## src/rtl/boot_ctrl_pkg.sv

```systemverilog
// boot_ctrl_pkg: shared FSM state, host request bundle and counter-width helper for boot_run_ctrl.
package boot_ctrl_pkg;
  typedef enum logic [2:0] {IDLE, LOAD, CORE_RST, RUN, DONE} ctrl_state_t;
  localparam int HOST_AW = 32;
  localparam int HOST_DW = 32;
  typedef struct packed {
    logic               sel;
    logic               write;
    logic [HOST_AW-1:0] addr;
    logic [HOST_DW-1:0] wdata;
  } host_req_t;
  function automatic int cnt_w(input int n);
    return (n < 1) ? 1 : $clog2(n + 1);
  endfunction
endpackage

```

## src/rtl/host_xact_port.sv

```systemverilog
// host_xact_port: one access per pselect assertion, one-cycle pready, range check and read-data return.
module host_xact_port
  import boot_ctrl_pkg::*;
#(
  parameter int DATA_LENGTH    = 32,
  parameter int ADDRESS_LENGTH = 12
) (
  input  logic                      clk,
  input  logic                      rst_n,
  input  logic                      own,
  input  host_req_t                 req,
  input  logic [DATA_LENGTH-1:0]    mem_rdata,
  output logic                      fire,
  output logic                      acc,
  output logic                      we,
  output logic                      err,
  output logic                      pready,
  output logic [ADDRESS_LENGTH-1:0] addr,
  output logic [DATA_LENGTH-1:0]    wdata,
  output logic [DATA_LENGTH-1:0]    data_out
);
  logic armed, rd_q, oor;
  assign oor      = |req.addr[HOST_AW-1:ADDRESS_LENGTH];
  assign fire     = req.sel & armed;
  assign acc      = fire & ~oor & own;
  assign we       = acc & req.write;
  assign err      = fire & oor;
  assign addr     = acc ? req.addr[ADDRESS_LENGTH-1:0] : '0;
  assign wdata    = acc ? DATA_LENGTH'(req.wdata) : '0;
  assign data_out = rd_q ? mem_rdata : '0;
  // armed comes out of reset low so a held pselect cannot fire before a released cycle
  always_ff @(posedge clk or negedge rst_n) begin
    if (!rst_n) begin
      armed  <= 1'b0;
      pready <= 1'b0;
      rd_q   <= 1'b0;
    end else begin
      armed  <= ~req.sel;
      pready <= fire;
      rd_q   <= acc & ~req.write;
    end
  end
endmodule

```

## src/rtl/boot_run_ctrl.sv

```systemverilog
// boot_run_ctrl: load/reset/run/done sequencer for the multicycle core with host/core memory arbitration.
module boot_run_ctrl
  import boot_ctrl_pkg::*;
#(
  parameter int DATA_LENGTH    = 32,
  parameter int ADDRESS_LENGTH = 12,
  parameter int RST_CYCLES     = 2,
  parameter int RUN_TIMEOUT    = 40000
) (
  input  logic                      clk,
  input  logic                      rst_n,
  input  logic                      instruction_load_start,
  input  logic                      core_select,
  input  logic                      pselect,
  input  logic                      pwrite,
  input  logic [31:0]               addr_in,
  input  logic [31:0]               data_in,
  output logic                      pready,
  output logic [DATA_LENGTH-1:0]    data_out,
  output logic                      core_rst_n,
  input  logic                      core_halt,
  input  logic                      core_mem_en,
  input  logic                      core_mem_write_en,
  input  logic [ADDRESS_LENGTH-1:0] core_mem_addr,
  input  logic [DATA_LENGTH-1:0]    core_mem_data_in,
  output logic [DATA_LENGTH-1:0]    core_mem_data_out,
  output logic                      mem_en,
  output logic                      mem_we,
  output logic [ADDRESS_LENGTH-1:0] mem_addr,
  output logic [DATA_LENGTH-1:0]    mem_wdata,
  input  logic [DATA_LENGTH-1:0]    mem_rdata,
  output logic                      run_complete,
  output logic                      timeout,
  output logic                      load_err,
  output logic [ADDRESS_LENGTH:0]   load_count
);
  localparam int RCW = cnt_w(RUN_TIMEOUT);
  localparam int SCW = cnt_w(RST_CYCLES);
  localparam logic [RCW-1:0] RUN_LAST = RCW'((RUN_TIMEOUT > 0) ? RUN_TIMEOUT - 1 : 0);
  localparam logic [SCW-1:0] RST_LAST = SCW'((RST_CYCLES > 0) ? RST_CYCLES - 1 : 0);
  ctrl_state_t state;
  logic [RCW-1:0] run_cnt;
  logic [SCW-1:0] rst_cnt;
  host_req_t req;
  logic own, run, timeout_hit, h_fire, h_acc, h_we, h_err;
  logic [ADDRESS_LENGTH-1:0] h_addr;
  logic [DATA_LENGTH-1:0] h_wdata;
  assign req         = '{pselect, pwrite, addr_in, data_in};
  assign own         = state inside {IDLE, LOAD, DONE};
  assign run         = state == RUN;
  assign timeout_hit = (RUN_TIMEOUT != 0) && (run_cnt == RUN_LAST);
  host_xact_port #(.DATA_LENGTH(DATA_LENGTH), .ADDRESS_LENGTH(ADDRESS_LENGTH)) u_port (
    .clk(clk), .rst_n(rst_n), .own(own), .req(req), .mem_rdata(mem_rdata),
    .fire(h_fire), .acc(h_acc), .we(h_we), .err(h_err), .pready(pready),
    .addr(h_addr), .wdata(h_wdata), .data_out(data_out)
  );
  // ownership follows registered state only; host side is already zero when it has no access
  assign mem_en            = run ? core_mem_en : h_acc;
  assign mem_we            = run ? core_mem_write_en : h_we;
  assign mem_addr          = run ? core_mem_addr : h_addr;
  assign mem_wdata         = run ? core_mem_data_in : h_wdata;
  assign core_mem_data_out = mem_rdata;
  always_ff @(posedge clk or negedge rst_n) begin
    if (!rst_n) begin
      state        <= IDLE;
      core_rst_n   <= 1'b0;
      run_complete <= 1'b0;
      timeout      <= 1'b0;
      load_err     <= 1'b0;
      load_count   <= '0;
      run_cnt      <= '0;
      rst_cnt      <= '0;
    end else begin
      if (h_err) load_err <= 1'b1;
      if (state == LOAD && h_we && ~&load_count) load_count <= load_count + 1'b1;
      case (state)
        IDLE:
          if (instruction_load_start) begin
            state      <= LOAD;
            load_count <= '0;
            load_err   <= h_err;
          end else if (core_select) begin
            state        <= CORE_RST;
            rst_cnt      <= '0;
            run_complete <= 1'b0;
            timeout      <= 1'b0;
          end
        LOAD: if (!instruction_load_start && !h_fire) state <= IDLE;
        CORE_RST:
          if (rst_cnt == RST_LAST) begin
            state      <= RUN;
            run_cnt    <= '0;
            core_rst_n <= 1'b1;
          end else rst_cnt <= rst_cnt + 1'b1;
        RUN:
          if (!core_select) begin
            state      <= IDLE;
            core_rst_n <= 1'b0;
          end else if (core_halt || timeout_hit) begin
            state        <= DONE;
            core_rst_n   <= 1'b0;
            run_complete <= 1'b1;
            timeout      <= ~core_halt;
          end else run_cnt <= run_cnt + 1'b1;
        DONE:
          if (!core_select) begin
            state        <= IDLE;
            run_complete <= 1'b0;
          end
        default: state <= IDLE;
      endcase
    end
  end
endmodule

```

## config.mk

```make
export PLATFORM = asap7
export DESIGN_NAME = boot_run_ctrl
export DESIGN_NICKNAME = d
export VERILOG_FILES = /design/src/rtl/boot_ctrl_pkg.sv /design/src/rtl/host_xact_port.sv /design/src/rtl/boot_run_ctrl.sv
export SDC_FILE = /design/constraint.sdc
export NUM_CORES = 1
export LEC_CHECK = 0
export BUFFER_PORTS_ARGS = -buffer_cell BUFx2_ASAP7_75t_R
export CORE_ASPECT_RATIO = 0.7
export CORE_MARGIN = 1.5
export CORE_UTILIZATION = 43
export CORNER = TC
export CTS_BUF_LIST = BUFx8_ASAP7_75t_R
export CTS_CLUSTER_SIZE = 14
export DETAILED_ROUTE_END_ITERATION = 16
export GPL_TIMING_DRIVEN = 0
export HOLD_SLACK_MARGIN = 3.0
export PLACE_DENSITY = 0.83
export SLEW_MARGIN = 20
export SYNTH_ARGS = -nofsm -noshare
export SYNTH_HDL_FRONTEND = slang
export SYNTH_SLANG_ARGS = --single-unit
```

## constraint.sdc

```tcl
# times in ps, capacitances in fF
create_clock -name clk -period 390 [get_ports clk]
set_input_delay 19.5 -clock clk [delete_from_list [all_inputs] [get_ports clk]]
set_output_delay 19.5 -clock clk [all_outputs]
set_load 2 [all_outputs]
```

==> results.py, run 1 <==
metrics = {
    "timing": {
        "timing.max_slew.rel_slack_pct": 42.6,
        "finClkSkew_ps": 2.48,
        "final_hold_viol_count": 0,
        "rsz0062_at_grt": "false",
        "timing.final.max_slew_violations": 0,
        "max_freq_mhz": 2710,
        "final.min_clock_period_ps": 369,
        "period_share_pct": 94.6,
        "worst_hold_slack_ps": 1.44,
        "worst-slew-pin-transition_ps": 184,
        "setup_total_negative_slack_ps": 0,
        "setup_violators_final": 0,
    },
    "synth": {
        "synth.distinct_cells": 34,
        "syn_avg_cell_area_um2": 0.124,
        "synth_seq_area_share_pct": 33.7,
        "yosys_register_bits": 41,
        "async_set_or_reset_flop_fraction_in_the_synthesized_netlist_pct": 100,
        "yosys_warnings": 1,
        "synth-main-ff-cell": "DFFASRHQNx1_ASAP7_75t_R",
        "syn_area_um2": 46.2,
        "postSynthCellCount": 373,
    },
    "global_routing": {
        "grtUsageTotal_pct": 12.3,
        "global_route.usage.m4_pct": 6.78,
        "globalRoute.busiestLayer": "M2",
        "first_global_vias": 4708,
        "m3_usage_pct": 21.2,
        "grt_util_m2_pct": 26.6,
        "grt_pass1_wl_mm": 2.72,
        "maximum_number_of_pins_on_one_net_before_global_route_repair": 42,
        "grt_overflow": 0,
    },
    "setup_path": {
        "cp_cell_sequence": "BUFx3 > INVx1 > OR4x1 > NOR3x2 > BUFx2 > AO32x1 > BUFx2",
        "slowest_stage": "DFFASRHQNx1_ASAP7_75t_R",
        "worstPathArrival_ps": 350,
        "critical_path_startpoint_category": "flop",
        "worst_path_most_repeated_cell": "BUFx2_ASAP7_75t_R",
        "setup.worst_path.class": "flop to output pin",
        "cp_slowest_stage_delay_ps": 55,
        "worst_setup_path_end_kind": "output pin",
        "critPathRequiredTime_ps": 371,
        "crit_fanout": 16,
    },
    "finish": {
        "area.sequential_um2": 15.5,
        "num-nets-final": 847,
        "commonest_cells_after_routing_fill_and_taps_aside": "332 x BUFx2_ASAP7_75t_R, 45 x AO32x1_ASAP7_75t_R, 43 x AND2x2_ASAP7_75t_R, 41 x DFFASRHQNx1_ASAP7_75t_R, 41 x TIEHIx1_ASAP7_75t_R",
        "n_antenna_cell": 0,
        "nFillCells": 554,
        "drive_gt1_share_pct": 59.7,
        "synthToLayoutAreaGrowth_pct": 54.2,
        "post_layout_nonfiller_instances": 760,
        "final_util_pct": 68.8,
        "leading_cell_type_in_the_layout_fill_and_taps_excluded": "BUFx2_ASAP7_75t_R",
        "area_of_combinational_cells_with_multiple_inputs_um2": 24.7,
    },
    "detailed_routing": {
        "detail_route.iter0.violations": 126,
        "wl_per_cell_um": 2.58,
        "m4WireLength_um": 358,
        "viasPerCell": 7.05,
        "detail_route.wirelength.m2_um": 629,
        "detail_route.drc_violations": 0,
        "ant_nets": 0,
        "detailedRoute.firstPassIterationCount": 4,
        "m3_wirelength_um": 786,
        "finalWirelength_mm": 1.96,
        "dr_total_vias": 5359,
    },
    "floorplan": {
        "core_um2": 104,
        "die_area_um2": 180,
        "num_io_pins": 277,
        "die_width_um": 15.4,
        "starting_density_of_the_core_pct": 44.6,
        "floorplan.rows": 31,
        "floorplan.die.height_um": 11.7,
    },
    "pwr": {
        "power_per_cell_area_mw_per_mm2": 6550,
        "p_leak_nw": 64.6,
        "vdd_drop_max_mv": 2.61,
    },
    "clock_network": {
        "path_clk_slew_ps": 15,
        "worstSkewPairLatency_ps": 48,
        "cts_tree": "built",
        "clkSinkCount": 41,
        "tritoncts.num_buffers": 5,
        "ctsRootBufferMaster": "BUFx8_ASAP7_75t_R",
        "worst_case_clock_buffer_depth": 2,
        "clock_tree.htree_level_count": 2,
    },
    "job": {
        "max_cap_viol_count": 0,
    },
    "placement": {
        "placed_cells": 751,
        "detailed_place_hpwl_mm": 1.69,
        "port-buffer-count": 276,
        "finalWeightedCongestion": 0.714,
    },
    "hold_path": {
        "hp-class": "input port to async pin",
    },
    "run_status": {
        "status": "finished, final reports clean",
    },
}
## per-stage QoR
step           total power, mW  area [um^2]  worst slack (ps)
6_report                 0.467         71.2              21.0
5_1_grt                  0.483         71.2              8.13
3_5_place_dp             0.374         69.9              43.9
3_3_place_gp             0.371         69.9              50.6
4_1_cts                  0.467         71.2              5.81
2_1_floorplan            0.283         47.9              72.0
## worst max-delay path, delay by kind of cell (launching register included)
family	cells	cell delay, ps
buf+inv	4	116
compound gates	1	38
simple gates	2	89
flops	1	55
## layer usage
metal | up-vias | part of all wire (%)
M3 | 571 | 40
M2 | 2685 | 32
M4 | 182 | 18
M1 | 1921 | -
M7 | - | 0
M5 | 0 | 9.4
M6 | 0 | 0
## kinds of logic after synthesis
group	Yosys count	share of synthesized area (%)
AOI/OAI and AO/OA	94	23.4
xor gates and xnor gates	8	2.87
and+or+nand+nor	132	26.9
DFF	41	33.7
other	1	0.0947
buffers and inverters	97	13.1
## path summary, 6_finish.rpt
| path | from | endpoint | slack, ps | depth (start not counted) |
|---|---|---|---|---|
| min in group clk | pwrite | u_port.rd_q | 6 | 3 |
| max reg2reg | run_cnt[0] | run_cnt[4] | 45 | 7 |
| max | state[1] | mem_wdata[23] | 21 | 7 |
| max in group asynchronous | rst_n | run_cnt[1] | 348 | 1 |
| min | rst_n | run_cnt[7] | 1 | 1 |
| min reg2reg | core_rst_n | core_rst_n | 57 | 1 |
## report_power, final
part | internal (mW) | switching (mW)
Clock | 0.0527 | 0.0392
Combinational | 0.120 | 0.142
Sequential | 0.101 | 0.0108
## registers in the layout (all words and copies together), names as in the netlist
register,flops
run_cnt,16
rst_cnt,2
u_port.pready,1
timeout,1
u_port.armed,1
u_port.rd_q,1
state,3
run_complete,1
load_err,1
core_rst_n,1
load_count,13
## what timing repair did
item / in CTS / in global routing
resized for setup: 0 / 1
hold buffers: 3 / 0
hold endpoints to repair: 3 / 0
setup endpoints to repair: 0 / 30
setup buffers: 0 / 0
## layout make-up
class                      instances  area share, %
clock buffer                       6           1.47
clock inverter                     1         0.0614
tie                               41           2.52
sequential                        41           21.8
inverter                          39           2.40
tap                               62           2.54
timing repair buffer             279           28.6
multi-input combinational        234           34.6
buffer                            57           6.00
## cells in the mapped netlist, types with 2 or more instances
master | instances | area (um^2)
AND2x2_ASAP7_75t_R | 43 | 3.76
OA211x2_ASAP7_75t_R | 8 | 0.933
NAND2x1_ASAP7_75t_R | 14 | 1.22
XOR2x2_ASAP7_75t_R | 2 | 0.321
AOI21x1_ASAP7_75t_R | 5 | 0.583
BUFx3_ASAP7_75t_R | 3 | 0.262
AND3x1_ASAP7_75t_R | 12 | 1.05
OAI22x1_ASAP7_75t_R | 2 | 0.292
BUFx2_ASAP7_75t_R | 54 | 3.94
AND4x1_ASAP7_75t_R | 6 | 0.612
XNOR2x2_ASAP7_75t_R | 3 | 0.481
AO32x1_ASAP7_75t_R | 45 | 5.25
AND3x2_ASAP7_75t_R | 3 | 0.306
DFFASRHQNx1_ASAP7_75t_R | 41 | 15.5
AOI22x1_ASAP7_75t_R | 2 | 0.292
NOR2x1_ASAP7_75t_R | 7 | 0.612
AND2x4_ASAP7_75t_R | 2 | 0.292
OR3x1_ASAP7_75t_R | 14 | 1.22
AO21x1_ASAP7_75t_R | 8 | 0.700
XNOR2x1_ASAP7_75t_R | 2 | 0.350
OA21x2_ASAP7_75t_R | 7 | 0.714
OAI21x1_ASAP7_75t_R | 15 | 1.75
OR5x1_ASAP7_75t_R | 7 | 0.816
INVx1_ASAP7_75t_R | 39 | 1.71
OR2x2_ASAP7_75t_R | 5 | 0.437
OR4x1_ASAP7_75t_R | 16 | 1.63
Power figures use the tool's default switching activity.
==> run 2: changes to the inputs <==
==> constraint.sdc (replaced) <==
# times in ps, capacitances in fF
create_clock -name clk -period 390 [get_ports clk]
set_input_delay 78 -clock clk [delete_from_list [all_inputs] [get_ports clk]]
set_output_delay 78 -clock clk [all_outputs]
set_load 2 [all_outputs]
==> run 2 against run 1 <==
- total power is 1.4% higher
- design area up 1.1%
- cell count increased by 0.39%
- fmax down 4.3%
- critical endpoint is now mem_wdata[10]
- sequential power hardly changed
- core utilization up 0.75 points
- die area unchanged
- clock skew barely moved
- global-route usage grew 0.090 points
- count of clock-buffer cells in the layout stayed put
- non-clock buffer count grew 3
- register-to-register slack about the same
==> results.py, run 2 (same netlist as run 1, synthesis figures left out) <==
metrics = {
    "finish": {
        "layout.cell_area.non_filler_um2": 72.0,
        "drive_gt1_share_pct": 60.1,
        "n_antenna_cell": 0,
        "num-nets-final": 850,
        "largest_reg_flops": 16,
        "final_util_pct": 69.6,
        "commonest_cells_after_routing_fill_and_taps_aside": "318 x BUFx2_ASAP7_75t_R, 45 x AO32x1_ASAP7_75t_R, 43 x AND2x2_ASAP7_75t_R, 41 x DFFASRHQNx1_ASAP7_75t_R, 41 x TIEHIx1_ASAP7_75t_R",
        "register_containing_the_most_flip_flops_in_the_final_layout": "run_cnt",
        "leading_cell_type_in_the_layout_fill_and_taps_excluded": "BUFx2_ASAP7_75t_R",
        "synthToLayoutAreaGrowth_pct": 55.9,
        "biggestRegsByFlops": "run_cnt: 16 flops, load_count: 13 flops, state: 3 flops",
    },
    "timing": {
        "timing.final.max_slew_violations": 0,
        "period_share_pct": 98.9,
        "setup_violators_final": 0,
        "setup_total_negative_slack_ps": 0,
        "rsz0062_at_grt": "false",
        "finClkSkew_ps": 2.51,
        "timing.max_slew.rel_slack_pct": 42.2,
        "final_hold_viol_count": 0,
        "worst_slack_ps": 4.38,
        "max_freq_mhz": 2590,
        "worst-slew-pin-transition_ps": 185,
        "final.min_clock_period_ps": 386,
    },
    "placement": {
        "place_ws_ps": -46.0,
        "post_dp_cell_area_um2": 69.9,
        "port-buffer-count": 276,
        "detailed_place_hpwl_mm": 1.69,
        "finalWeightedCongestion": 0.714,
    },
    "detailed_routing": {
        "detail_route.wirelength.m2_um": 626,
        "viasPerCell": 7.13,
        "dr_total_vias": 5441,
        "m3_wirelength_um": 777,
        "m4WireLength_um": 367,
        "detail_route.iter0.violations": 116,
        "ant_nets": 0,
        "detailedRoute.firstPassIterationCount": 4,
        "finalWirelength_mm": 1.97,
        "wl_per_cell_um": 2.58,
        "detail_route.drc_violations": 0,
    },
    "global_routing": {
        "grtUsageTotal_pct": 12.4,
        "grt_pass1_wl_mm": 2.74,
        "first_global_vias": 4737,
        "grt_overflow": 0,
        "maximum_number_of_pins_on_one_net_before_global_route_repair": 42,
    },
    "setup_path": {
        "count_of_cell_instances_traversed_by_the_critical_path": 8,
        "setup.reg_to_reg.worst_slack_ps": 44,
        "critPathBufInv": 4,
        "slowest_stage": "OR5x1_ASAP7_75t_R",
        "worst_setup_path_end_kind": "output pin",
        "crit_fanout": 10,
        "critical-path-top-delay-family": "simple AND/OR/NAND/NOR gates",
        "worstPathArrival_ps": 308,
        "critPathRequiredTime_ps": 312,
        "cp_cell_sequence": "BUFx2 > OR4x1 > OR5x1 > NOR3x2 > BUFx6f > BUFx6f > AO32x1 > BUFx2",
        "critical_path_startpoint_category": "input port",
        "startpoint": "addr_in[20]",
        "setup.worst_path.class": "input port to output pin",
        "r2r_end": "run_cnt[4]",
        "cp_slowest_stage_delay_ps": 56,
        "critical_path.reg2reg.startpoint": "run_cnt[0]",
        "ff2ff_path_depth": 7,
        "worstSetupEndpoint": "mem_wdata[10]",
    },
    "pwr": {
        "vdd_drop_max_mv": 2.80,
        "seq_pwr_share_pct": 23.9,
        "combPwrFrac_pct": 56.7,
        "p_leak_nw": 67.1,
        "power_per_cell_area_mw_per_mm2": 6580,
        "power_switching_mw": 0.194,
        "internal-power_mw": 0.279,
        "clockPowerShare_pct": 19.5,
        "sw_frac_of_total_pct": 41.0,
    },
    "floorplan": {
        "core_um2": 104,
        "die_width_um": 15.4,
        "num_io_pins": 277,
        "floorplan.die.height_um": 11.7,
        "starting_density_of_the_core_pct": 44.6,
        "floorplan.rows": 31,
        "die_area_um2": 180,
    },
    "hold_path": {
        "whs_path_depth": 2,
        "hp-class": "input port to flop",
    },
    "run_status": {
        "status": "finished, final reports clean",
    },
    "clock_network": {
        "worst_case_clock_buffer_depth": 2,
        "ctsRootBufferMaster": "BUFx8_ASAP7_75t_R",
        "path_clk_slew_ps": 15,
        "clock_tree.htree_level_count": 2,
        "clkSinkCount": 41,
        "worstSkewPairLatency_ps": 48,
        "cts_tree": "built",
        "tritoncts.num_buffers": 5,
    },
    "job": {
        "max_cap_viol_count": 0,
    },
}
-- run 2: final cells by class --
class	instances	area, um^2
plain buffers	57	4.65
clock buffers	6	1.05
fillers	547	31.5
tie cells	41	1.79
repair buffers	282	20.7
inverters	39	1.72
well taps	62	1.81
flip-flops and latches	41	15.5
multi-input cells	234	24.7
clock inverters	1	0.0437
-- run 2: power by group through the flow --
stage               registers, mW  logic [mW]  clock network [mW]
finish                      0.113       0.268              0.0921
global route                0.114       0.279              0.0966
CTS                         0.113       0.270              0.0929
detailed placement          0.114       0.261                   0
global placement            0.113       0.257                   0
floorplan                   0.112       0.171                   0
-- run 2: routing by layer --
layer / up-vias / share of wire (%) / global-route usage (%)
M7: - / 0 / 0
M6: 0 / 0 / 0
M5: 0 / 9.9 / 7.19
M4: 184 / 19 / 6.82
M3: 607 / 40 / 21.0
M2: 2723 / 32 / 26.9
M1: 1927 / - / -
-- run 2: how the worst min path moves through the flow --
stage / from / to / slack (ps)
final: pselect / u_port.armed / 44
after global routing: pselect / u_port.armed / 43
after CTS: pselect / u_port.armed / 43
after detailed placement: core_rst_n / core_rst_n / 58
after global placement: core_rst_n / core_rst_n / 58
after floorplan: core_rst_n / core_rst_n / 55
-- run 2: what timing repair did --
item,4_1_cts,5_1_grt
cloned,0,0
gates resized for setup,9,15
endpoints found under the setup margin,46,42
pin swaps,2,2
setup buffers,5,1
hold buffers,0,0
-- run 2: metrics by stage --
stage / hold slack [ps] / cells / total power [mW]
2_1_floorplan: 55.3 / 413 / 0.283
3_3_place_gp: 58.1 / 751 / 0.371
3_5_place_dp: 58.0 / 751 / 0.374
4_1_cts: 42.7 / 763 / 0.475
5_1_grt: 42.9 / 763 / 0.490
6_report: 43.8 / 763 / 0.473
